<file path="src/rtl/main_ctrl_fsm_pkg.sv">
// Shared encodings for the multicycle MIPS main controller and the ALU-control stage.
package main_ctrl_fsm_pkg;

  typedef enum logic [3:0] {
    S_FETCH    = 4'd0,
    S_DECODE   = 4'd1,
    S_MEM_ADDR = 4'd2,
    S_MEM_RD   = 4'd3,
    S_MEM_WB   = 4'd4,
    S_MEM_WR   = 4'd5,
    S_R_EXEC   = 4'd6,
    S_R_WB     = 4'd7,
    S_I_EXEC   = 4'd8,
    S_I_WB     = 4'd9,
    S_BRANCH   = 4'd10,
    S_JUMP     = 4'd11
  } state_e;

  localparam logic [5:0] OP_RTYPE = 6'b000000;
  localparam logic [5:0] OP_LW    = 6'b100011;
  localparam logic [5:0] OP_SW    = 6'b101011;
  localparam logic [5:0] OP_BEQ   = 6'b000100;
  localparam logic [5:0] OP_J     = 6'b000010;
  localparam logic [5:0] OP_ADDI  = 6'b001000;

  localparam logic [2:0] ALU_FUNCT = 3'b000;
  localparam logic [2:0] ALU_ADD   = 3'b001;
  localparam logic [2:0] ALU_SUB   = 3'b010;

  typedef struct packed {
    logic       pc_write;
    logic       pc_write_cond;
    logic       ior_d;
    logic       mem_read;
    logic       mem_write;
    logic       ir_write;
    logic       mem_to_reg;
    logic       reg_write;
    logic       reg_dst;
    logic       alu_src_a;
    logic [1:0] pc_source;
    logic [1:0] alu_src_b;
    logic [2:0] en_uc;
  } ctrl_t;

  function automatic logic is_known_op(input logic [5:0] op);
    return (op == OP_RTYPE) || (op == OP_LW) || (op == OP_SW) ||
           (op == OP_BEQ) || (op == OP_J) || (op == OP_ADDI);
  endfunction

endpackage

</file>
<file path="src/rtl/main_ctrl_outdec.sv">
// State to control-vector decoder; Moore except the FETCH IR/PC write strobes.
module main_ctrl_outdec
  import main_ctrl_fsm_pkg::*;
(
  input  state_e     state_i,
  input  logic       mem_ready_i,
  input  logic       rst_i,
  output ctrl_t      ctrl_o
);

  always_comb begin
    ctrl_o = '0;
    case (state_i)
      S_FETCH: begin
        ctrl_o.mem_read  = 1'b1;
        ctrl_o.alu_src_b = 2'b01;
        ctrl_o.en_uc     = ALU_ADD;
        ctrl_o.ir_write  = mem_ready_i;
        ctrl_o.pc_write  = mem_ready_i;
      end
      S_DECODE: begin
        ctrl_o.alu_src_b = 2'b11;
        ctrl_o.en_uc     = ALU_ADD;
      end
      S_MEM_ADDR, S_I_EXEC: begin
        ctrl_o.alu_src_a = 1'b1;
        ctrl_o.alu_src_b = 2'b10;
        ctrl_o.en_uc     = ALU_ADD;
      end
      S_MEM_RD: begin
        ctrl_o.mem_read = 1'b1;
        ctrl_o.ior_d    = 1'b1;
      end
      S_MEM_WB: begin
        ctrl_o.reg_write  = 1'b1;
        ctrl_o.mem_to_reg = 1'b1;
      end
      S_MEM_WR: begin
        ctrl_o.mem_write = 1'b1;
        ctrl_o.ior_d     = 1'b1;
      end
      S_R_EXEC: begin
        ctrl_o.alu_src_a = 1'b1;
        ctrl_o.en_uc     = ALU_FUNCT;
      end
      S_R_WB: begin
        ctrl_o.reg_write = 1'b1;
        ctrl_o.reg_dst   = 1'b1;
      end
      S_I_WB: begin
        ctrl_o.reg_write = 1'b1;
      end
      S_BRANCH: begin
        ctrl_o.alu_src_a     = 1'b1;
        ctrl_o.en_uc         = ALU_SUB;
        ctrl_o.pc_write_cond = 1'b1;
        ctrl_o.pc_source     = 2'b01;
      end
      S_JUMP: begin
        ctrl_o.pc_write  = 1'b1;
        ctrl_o.pc_source = 2'b10;
      end
      default: ctrl_o = '0;
    endcase
    // Reset silences every strobe immediately, not just after the edge.
    if (rst_i) ctrl_o = '0;
  end

endmodule

</file>
<file path="src/rtl/main_ctrl_fsm.sv">
// Multicycle MIPS main control FSM: state register, next-state logic and sticky illegal-op flag.
module main_ctrl_fsm
  import main_ctrl_fsm_pkg::*;
#(
  parameter bit ILLEGAL_TRAP = 1'b1
) (
  input  logic       clk,
  input  logic       rst,
  input  logic [5:0] opcode,
  input  logic       mem_ready,
  input  logic       zero,
  output logic       PCWrite,
  output logic       PCWriteCond,
  output logic       IorD,
  output logic       MemRead,
  output logic       MemWrite,
  output logic       IRWrite,
  output logic       MemtoReg,
  output logic       RegWrite,
  output logic       RegDst,
  output logic       ALUSrcA,
  output logic       err,
  output logic [1:0] PCSource,
  output logic [1:0] ALUSrcB,
  output logic [2:0] En_UC,
  output logic [3:0] state_o
);

  state_e state_q, state_d;
  logic   err_q, err_d;
  ctrl_t  ctrl;

  // The branch decision is made in the datapath; the flag only passes by here.
  logic unused_zero;
  assign unused_zero = zero;

  always_ff @(posedge clk) begin
    if (rst) begin
      state_q <= S_FETCH;
      err_q   <= 1'b0;
    end else begin
      state_q <= state_d;
      err_q   <= err_d;
    end
  end

  always_comb begin
    state_d = state_q;
    err_d   = err_q;
    case (state_q)
      S_FETCH:  if (mem_ready) state_d = S_DECODE;
      S_DECODE: begin
        case (opcode)
          OP_LW, OP_SW: state_d = S_MEM_ADDR;
          OP_RTYPE:     state_d = S_R_EXEC;
          OP_ADDI:      state_d = S_I_EXEC;
          OP_BEQ:       state_d = S_BRANCH;
          OP_J:         state_d = S_JUMP;
          default:      state_d = S_FETCH;
        endcase
        if (ILLEGAL_TRAP && !is_known_op(opcode)) err_d = 1'b1;
      end
      S_MEM_ADDR: begin
        if (opcode == OP_LW)      state_d = S_MEM_RD;
        else if (opcode == OP_SW) state_d = S_MEM_WR;
        else                      state_d = S_FETCH;
      end
      S_MEM_RD: if (mem_ready) state_d = S_MEM_WB;
      S_MEM_WR: if (mem_ready) state_d = S_FETCH;
      S_R_EXEC: state_d = S_R_WB;
      S_I_EXEC: state_d = S_I_WB;
      S_MEM_WB, S_R_WB, S_I_WB, S_BRANCH, S_JUMP: state_d = S_FETCH;
      default:  state_d = S_FETCH;
    endcase
  end

  main_ctrl_outdec u_outdec (
    .state_i     (state_q),
    .mem_ready_i (mem_ready),
    .rst_i       (rst),
    .ctrl_o      (ctrl)
  );

  assign PCWrite     = ctrl.pc_write;
  assign PCWriteCond = ctrl.pc_write_cond;
  assign IorD        = ctrl.ior_d;
  assign MemRead     = ctrl.mem_read;
  assign MemWrite    = ctrl.mem_write;
  assign IRWrite     = ctrl.ir_write;
  assign MemtoReg    = ctrl.mem_to_reg;
  assign RegWrite    = ctrl.reg_write;
  assign RegDst      = ctrl.reg_dst;
  assign ALUSrcA     = ctrl.alu_src_a;
  assign PCSource    = ctrl.pc_source;
  assign ALUSrcB     = ctrl.alu_src_b;
  assign En_UC       = ctrl.en_uc;
  assign err         = err_q & ~rst;
  assign state_o     = state_q;

endmodule

</file>
<file path="config.mk">
export PLATFORM = ihp-sg13g2
export DESIGN_NAME = main_ctrl_fsm
export DESIGN_NICKNAME = d
export VERILOG_FILES = /design/src/rtl/main_ctrl_fsm_pkg.sv /design/src/rtl/main_ctrl_outdec.sv /design/src/rtl/main_ctrl_fsm.sv
export SDC_FILE = /design/constraint.sdc
export NUM_CORES = 1
export LEC_CHECK = 0
export ABC_AREA = 1
export BUFFER_PORTS_ARGS = -buffer_cell sg13g2_buf_2
export CAP_MARGIN = 20
export CORE_AREA = 20 20 83 86
export CTS_CLUSTER_SIZE = 8
export DETAILED_ROUTE_END_ITERATION = 6
export DIE_AREA = 0 0 103 106
export PLACE_DENSITY_LB_ADDON = 0.05
export SLEW_MARGIN = 0
export SYNTH_ARGS = -nofsm -noshare
export SYNTH_HDL_FRONTEND = slang
export SYNTH_SLANG_ARGS = --single-unit
</file>
<file path="constraint.sdc">
create_clock -name clk -period 1.7 [get_ports clk]
set_input_delay 0.085 -clock clk [delete_from_list [all_inputs] [get_ports clk]]
set_output_delay 0.085 -clock clk [all_outputs]
set_load 0.01 [all_outputs]
</file>
==> flow_summary.json, run 1 <==
{
  "power.density_nw_per_um2": 398,
  "multi_input_area_um2": 706,
  "hold_viol_final": 0,
  "skew_ps": 0.539,
  "gp_congestion": 0.522,
  "timing.critical_path.cells": "nor2_1, nand2_1, nor2_1, o21ai_1, o21ai_1, buf_2",
  "die_area_um2": 10900,
  "synth_most_common_cell": "nor2_1",
  "tapCellCount": 0,
  "fp.dieH_um": 106,
  "comb_power_share_pct": 48.0,
  "cpMaxStageDelayCell": "dfrbpq_1",
  "drc_errors": 0,
  "clk_pin_slew_ps": 40,
  "setup_tns_ps": 0,
  "yosysTopAreaCellShare_pct": 22.4,
  "outcome": "complete, no violations",
  "start_kind": "register",
  "ir_drop_v": 0.00123,
  "initial_utilization_pct": 28.9,
  "core_um2": 3770,
  "slew_headroom_pct": 92.7,
  "wirelength_um": 2780,
  "overflow": 0,
  "clock_latency_ps": 140,
  "reg2reg_depth": 7,
  "p_int_mw": 0.345,
  "tightest_slew_ps": 184,
  "syn_inst": 113,
  "setup_viol": 0,
  "drtIter0Drc": 32,
  "yosysSeqAreaShare_pct": 22.4,
  "n_fill_cell": 281,
  "synthTopCellsByCount": "nor2_1 (24), nand2_1 (23), inv_1 (15), nand3_1 (7), a21oi_1 (6)",
  "wl_metal4_um": 3,
  "drv_slew": 0,
  "hp-start": "rst",
  "arrival_ps": 1020,
  "layout_min_cycle_time_ps": 1100,
  "p_sw_share_pct": 37.7,
  "leakagePower_nw": 149,
  "postCtsSetupBuffers": 0,
  "antenna_cells": 0,
  "portBuffers": 29,
  "ios": 32,
  "grt_pass1_wl_um": 4640,
  "tritoncts": "done",
  "antenna_found_initial": 0,
  "cp-end-kind": "output port",
  "grt_max_degree": 9,
  "reg2reg_to": "state_o[2]",
  "cts_buffer_depth": 2,
  "metal2Wirelength_um": 1530,
  "grt_pass1_vias": 773,
  "avgViaCountPerCell": 5.04,
  "num_rows": 16,
  "rsz0062_at_grt": "no",
  "dp_hpwl_um": 2420,
  "cts_resized": 0,
  "dp_slack_ps": 725,
  "max_clock_freq_mhz": 906,
  "crit_type": "reg2out",
  "cp_top_family": "simple AND/OR/NAND/NOR gates",
  "post_drt_wl_per_cell_um": 18.9,
  "cts_hold_repair.buffers": 0,
  "clkPwrFrac_pct": 11.7,
  "nets": 158,
  "drv_fanout": 0,
  "metal3_length_um": 1240,
  "hold_class": "in2reg",
  "path_max_fanout": 8,
  "dr.pass1.iters": 2,
  "yosysWarnings": 1,
  "cts_root_buf": "buf_2",
  "synth_cell_type_count": 21,
  "syn_area_per_cell_um2": 9.67,
  "ys_seq_elements": 5,
  "worstPathRequired_ps": 1620,
  "r2r_setup_slack_ps": 740,
  "hold_path_end": "state_o[3]",
  "p_seq_share_pct": 40.3,
  "fin_crit_sh_pct": 64.9,
  "max_cap_violations": 0,
  "seq_area_um2": 245,
  "critical_path_buf_inv_count": 1,
  "synthFlopType": "dfrbpq_1",
  "fin_ws_ps": 596,
  "synth_top_cell_by_area": "dfrbpq_1",
  "switchingPower_mw": 0.209,
  "syn-cell-area_um2": 1090,
  "htreeDepth": 1,
  "cts_made_buffers": 3,
  "area_delta_synth_final_pct": 27.6,
  "die_w_um": 103,
  "synth_area_leaders": "dfrbpq_1 (22%), nor2_1 (16%), nand2_1 (15%)",
  "clock_sinks": 5,
  "num_vias": 741,
  "hold_depth": 2,
  "crit-reg2reg-launch": "state_o[1]",
  "grt_usage_pct": 3.85,
  "ant_nets": 0,
  "max_stage_delay_ps": 260,
  "post-route-util_pct": 36.9,
  "drive_above_1_share_pct": 28.6
}
[layout make-up]
type,instances,share of cell area [%]
Clock buffer,3,1.95
Clock inverter,1,0.391
Inverter,17,6.90
Multi-Input combinational cell,85,50.7
Sequential cell,5,17.6
Tie cell,6,3.12
Timing Repair Buffer,30,19.4
[layer usage]
| layer | part of all wire, % | vias to the layer above | track usage, % |
|---|---|---|---|
| Metal5 | 0 | - | 0 |
| Metal3 | 45 | 2 | 5.92 |
| Metal1 | - | 406 | - |
| Metal2 | 55 | 333 | 10.1 |
| Metal4 | 0.11 | 0 | 0 |
[through the flow]
stage	power, mW	instance area (um^2)	std cells	hold slack [ps]
after floorplan	0.394	1120	117	141
after global placement	0.498	1360	143	254
after detailed placement	0.496	1360	143	253
after CTS	0.563	1390	147	100
after global routing	0.609	1390	147	96.8
final	0.554	1390	147	104
[power by group through the flow]
stage	Sequential [mW]	Clock [mW]	Combinational, mW
after global routing	0.228	0.0748	0.306
after floorplan	0.223	0	0.172
final	0.223	0.0647	0.266
after global placement	0.226	0	0.271
after detailed placement	0.226	0	0.269
after CTS	0.225	0.0674	0.271
[worst max path at each step]
stage / from / endpoint / slack, ps / cells after the start
2_1_floorplan: state_o[1] / state_o[2] / 860 / 7
3_3_place_gp: state_o[1] / state_o[2] / 730 / 7
3_5_place_dp: state_o[1] / state_o[2] / 730 / 7
4_1_cts: state_o[1] / ALUSrcB[1] / 580 / 6
5_1_grt: state_o[1] / ALUSrcB[1] / 460 / 6
6_report: state_o[1] / ALUSrcB[1] / 600 / 6
[registers in the layout, indices dropped and copies added (netlist names)]
name	count
state_o	4
err_q	1
[logic make-up after synthesis]
group | after synthesis | share of synthesized area (%)
flops | 5 | 22.4
simple gates | 74 | 55.5
buf+inv | 21 | 11.6
compound gates | 11 | 9.14
other cells | 2 | 1.33
[cell usage in the layout, fill, tap and decap left out]
master    Yosys  routed
nand3b_1      1       1
nand2b_1      2       2
nand2_2       4       4
tielo         1       1
or2_1         1       1
nor2_2        4       4
nand3_1       7       7
nor2_1       24      24
nand2_1      23      23
and2_1        1       1
buf_2         1      32
dfrbpq_1      5       5
nand4_1       1       1
tiehi         1       5
nor3_1        2       2
buf_1         3       1
inv_2         2       2
nor2b_1       4       4
inv_1        15      16
o21ai_1       5       5
a21oi_1       6       6
(Power assumes the default switching activity.)
==> run 2, diff against run 1 <==
==> constraint.sdc (replaced) <==
create_clock -name clk -period 1.1 [get_ports clk]
set_input_delay 0.055 -clock clk [delete_from_list [all_inputs] [get_ports clk]]
set_output_delay 0.055 -clock clk [all_outputs]
set_load 0.01 [all_outputs]
==> run 2 against run 1 <==
Non-clock buffer count grew 1; global-route usage about the same; die area did not move; final area up 1.2%; sequential share of layout area shrank 0.075 points; via count shrank 2.3%; utilization rose by 0.43 points; hold slack got worse by 35 ps; first-iteration DRC count shrank 25%; combinational power up 58%; sequential power is 57% higher; critical path type unchanged; largest power group unchanged.
==> flow_summary.json, run 2 (same netlist as run 1, synthesis figures left out) <==
{
  "hold_class": "in2reg",
  "htreeDepth": 1,
  "clk_pin_slew_ps": 40,
  "post-route-util_pct": 37.4,
  "cpMaxStageDelayCell": "dfrbpq_1",
  "overflow": 0,
  "wirelength_um": 2830,
  "tritoncts": "done",
  "worstPathRequired_ps": 1040,
  "startpoint": "state_o[0]",
  "outcome": "complete, no violations",
  "rsz0062_at_grt": "no",
  "num_vias": 724,
  "gp_congestion": 0.520,
  "nets": 159,
  "tightest_slew_ps": 168,
  "largest_reg_flops": 4,
  "drive_above_1_share_pct": 30.4,
  "drc_errors": 0,
  "setup_tns_ps": 0,
  "metal2Wirelength_um": 1590,
  "layout_commonest_cell": "buf_2",
  "post_drt_wl_per_cell_um": 19.1,
  "setup_viol": 0,
  "die_w_um": 103,
  "cts_buffer_depth": 2,
  "cts_made_buffers": 3,
  "grt_pass1_wl_um": 4670,
  "initial_utilization_pct": 28.9,
  "clock_sinks": 5,
  "fin_area_um2": 1410,
  "leakagePower_nw": 149,
  "timing.critical_path.cells": "nor2_2, nand2_1, nor2_1, o21ai_1, o21ai_1, buf_2",
  "area_delta_synth_final_pct": 29.1,
  "hold_viol_final": 0,
  "cp-end-kind": "output port",
  "power.density_nw_per_um2": 617,
  "start_kind": "register",
  "skew_ps": 3.27,
  "postPlaceCellArea_um2": 1370,
  "ios": 32,
  "postCtsSetupBuffers": 0,
  "max_stage_delay_ps": 250,
  "antenna_cells": 0,
  "slew_headroom_pct": 93.3,
  "wl_metal4_um": 1,
  "drv_slew": 0,
  "path_max_fanout": 6,
  "avgViaCountPerCell": 4.89,
  "reg2reg_depth": 8,
  "dp_hpwl_um": 2460,
  "grt_usage_pct": 3.84,
  "arrival_ps": 950,
  "ir_drop_v": 0.00360,
  "ant_nets": 0,
  "antenna_found_initial": 0,
  "r2r_setup_slack_ps": 120,
  "tapCellCount": 0,
  "crit-reg2reg-launch": "state_o[0]",
  "drv_fanout": 0,
  "fp.dieH_um": 106,
  "cts_root_buf": "buf_2",
  "dr.pass1.iters": 4,
  "max_clock_freq_mhz": 998,
  "mostFrequentLayoutCells": "buf_2 (32), nor2_1 (23), nand2_1 (22)",
  "crit_path_end": "ALUSrcB[1]",
  "grt_pass1_vias": 774,
  "cts_hold_repair.buffers": 0,
  "die_area_um2": 10900,
  "layout_min_cycle_time_ps": 1000,
  "fin_crit_sh_pct": 91.1,
  "cts_resized": 0,
  "clock_latency_ps": 140,
  "metal3_length_um": 1240,
  "reg2reg_to": "state_o[2]",
  "drtIter0Drc": 24,
  "core_um2": 3770,
  "max_cap_violations": 0,
  "crit_path_frequent_cell": "o21ai_1",
  "num_rows": 16,
  "grt_max_degree": 8,
  "portBuffers": 29,
  "crit_type": "reg2out"
}
run 2: power breakdown:
group	internal (mW)	total [mW]	switching, mW
Sequential	0.308	0.349	0.0411
Clock	0.0561	0.100	0.0440
Combinational	0.176	0.421	0.244
Total	0.540	0.870	0.329
run 2: worst min path at each step:
stage | from | to | cells past startpoint
after floorplan | rst | state_o[3] | 1
after global placement | rst | state_o[3] | 2
after detailed placement | rst | state_o[3] | 2
after CTS | rst | state_o[3] | 2
after global routing | rst | state_o[3] | 2
final | rst | state_o[3] | 2
run 2: area by class of cell:
type,instances,area (um^2)
repair buffers,31,278
clock inverters,1,5.44
fillers,280,2360
flip-flops and latches,5,247
clock buffers,3,27.2
multi-input cells,85,713
inverters,17,96.2
tie cells,6,43.5
run 2: through the flow:
step           setup slack, ps  power (mW)  hold WS, ps  cells
3_5_place_dp               151       0.771          220    144
4_1_cts                   23.4       0.875         66.4    148
6_report                  98.3       0.870         68.2    148
5_1_grt                  0.541       0.941         63.2    148
3_3_place_gp               153       0.773          224    144
2_1_floorplan              264       0.610          111    117
run 2: critical path, delay by kind of cell, from the launching register on:
kind                   cells  cell delay, ps
buffers and inverters      1             100
AO/OA/AOI/OAI              2             170
flip-flops                 1             250
AND/OR/NAND/NOR            3             290
run 2: routing by layer:
layer | GRT usage, % | share of wire [%]
Metal2 | 9.79 | 56
Metal3 | 6.12 | 44
Metal4 | 0 | 0.035
Metal5 | 0 | 0
==> run 3, diff against run 2 <==
==> constraint.sdc (replaced) <==
create_clock -name clk -period 1.1 [get_ports clk]
set_input_delay 0.055 -clock clk [delete_from_list [all_inputs] [get_ports clk]]
set_output_delay 0.055 -clock clk [all_outputs]
set_load 0.02 [all_outputs]
==> run 3 against run 2 <==
Clock skew fell by 3.0 ps; hold slack improved by 3.1 ps; sequential power rose by 1%; clock power barely moved; clock-buffer cell count did not move; non-clock buffer count fell by 1; combinational power rose by 7.8%; global-route usage barely moved; register-to-register slack improved by 70 ps.
==> flow_summary.json, run 3 (same netlist as run 1, synthesis figures left out) <==
{
  "cts_buffer_depth": 2,
  "grt_max_degree": 9,
  "portBuffers": 29,
  "layout_commonest_cell": "buf_2",
  "skew_ps": 0.224,
  "nets": 158,
  "grt_usage_pct": 3.86,
  "initial_utilization_pct": 28.9,
  "worstPathRequired_ps": 1040,
  "die_w_um": 103,
  "path_max_fanout": 4,
  "crit_type": "reg2out",
  "grt_pass1_vias": 757,
  "top_layer": "Metal3",
  "crit-reg2reg-launch": "state_o[3]",
  "largest_reg_flops": 4,
  "gp_congestion": 0.522,
  "clock_latency_ps": 140,
  "wirelength_um": 2830,
  "max_cap_violations": 0,
  "tapCellCount": 0,
  "mostFrequentLayoutCells": "buf_2 (32), nand2_1 (23), nor2_1 (23)",
  "dp_hpwl_um": 2430,
  "layout_min_cycle_time_ps": 1000,
  "cts_made_buffers": 3,
  "slew_headroom_pct": 94.4,
  "clk_pin_slew_ps": 40,
  "grt_pass1_wl_um": 4670,
  "drc_errors": 0,
  "metal2Wirelength_um": 1630,
  "drv_slew": 0,
  "max_clock_freq_mhz": 999,
  "cts_hold_repair.buffers": 0,
  "ios": 32,
  "overflow": 0,
  "htreeDepth": 1,
  "hold_depth": 2,
  "fin_crit_sh_pct": 91.0,
  "startpoint": "state_o[3]",
  "leakagePower_nw": 150,
  "outcome": "complete, no violations",
  "start_kind": "register",
  "hp-start": "rst",
  "metal3_length_um": 1190,
  "core_um2": 3770,
  "drive_above_1_share_pct": 30.6,
  "die_area_um2": 10900,
  "setup_tns_ps": 0,
  "drtIter0Drc": 29,
  "post_drt_wl_per_cell_um": 19.2,
  "cp-end-kind": "output port",
  "wl_metal4_um": 0,
  "post-route-util_pct": 37.1,
  "power.density_nw_per_um2": 647,
  "tritoncts": "done",
  "dr.pass1.iters": 3,
  "ir_drop_v": 0.00460,
  "tightest_slew_ps": 139,
  "hold_class": "in2reg",
  "antenna_cells": 0,
  "num_vias": 700,
  "clock_sinks": 5,
  "reg2reg_depth": 7,
  "setup_viol": 0,
  "num_rows": 16,
  "fp.dieH_um": 106,
  "drv_fanout": 0,
  "area_delta_synth_final_pct": 28.2,
  "arrival_ps": 950,
  "cts_root_buf": "buf_2",
  "n_fill_cell": 270,
  "rsz0062_at_grt": "no",
  "fin_total_pwr_mw": 0.907,
  "avgViaCountPerCell": 4.76,
  "antenna_found_initial": 0,
  "hold_viol_final": 0,
  "ant_nets": 0
}
## run 3: final timing paths
kind	to	slack, ps
setup / recovery	PCWrite	100
hold reg to reg	err_q	300
hold / removal	state_o[3]	70
setup reg to reg	state_o[2]	190
## run 3: area by class of cell
class	count	area, um^2	share of cell area [%]
Clock buffer	3	27.2	1.94
Clock inverter	1	5.44	0.389
Inverter	17	96.2	6.87
Multi-Input combinational cell	85	709	50.6
Sequential cell	5	249	17.7
Tie cell	6	43.5	3.11
Timing Repair Buffer	30	270	19.3
## run 3: critical path, cell delays in order (launching register included)
cell	delay, ps
dfrbpq_1	230
inv_1	80
nor2_1	100
nand2_1	110
nor2_1	90
or2_1	90
buf_2	90
## run 3: power breakdown
group          internal, mW  switching (mW)  total [mW]
logic                 0.174           0.280       0.454
clock network        0.0561          0.0433      0.0996
registers             0.311          0.0419       0.353
## run 3: stage by stage
stage	setup slack, ps	instances	instance area, um^2	hold WS [ps]
2_1_floorplan	131	117	1120	111
3_3_place_gp	136	143	1360	224
3_5_place_dp	133	143	1360	223
4_1_cts	17.0	147	1400	71.8
5_1_grt	4.98	147	1400	68.7
6_report	99.0	147	1400	71.4
## run 3: routing by layer
layer / vias up / global-route usage [%]
Metal5: - / 0
Metal4: 0 / 0
Metal3: 0 / 5.66
Metal2: 295 / 10.5
Metal1: 405 / -
## run 3: timing repair
| action | in CTS | in global routing |
|---|---|---|
| gates resized for setup | 1 | 2 |
| setup endpoints to repair | 1 | 3 |
| setup buffers | 0 | 0 |
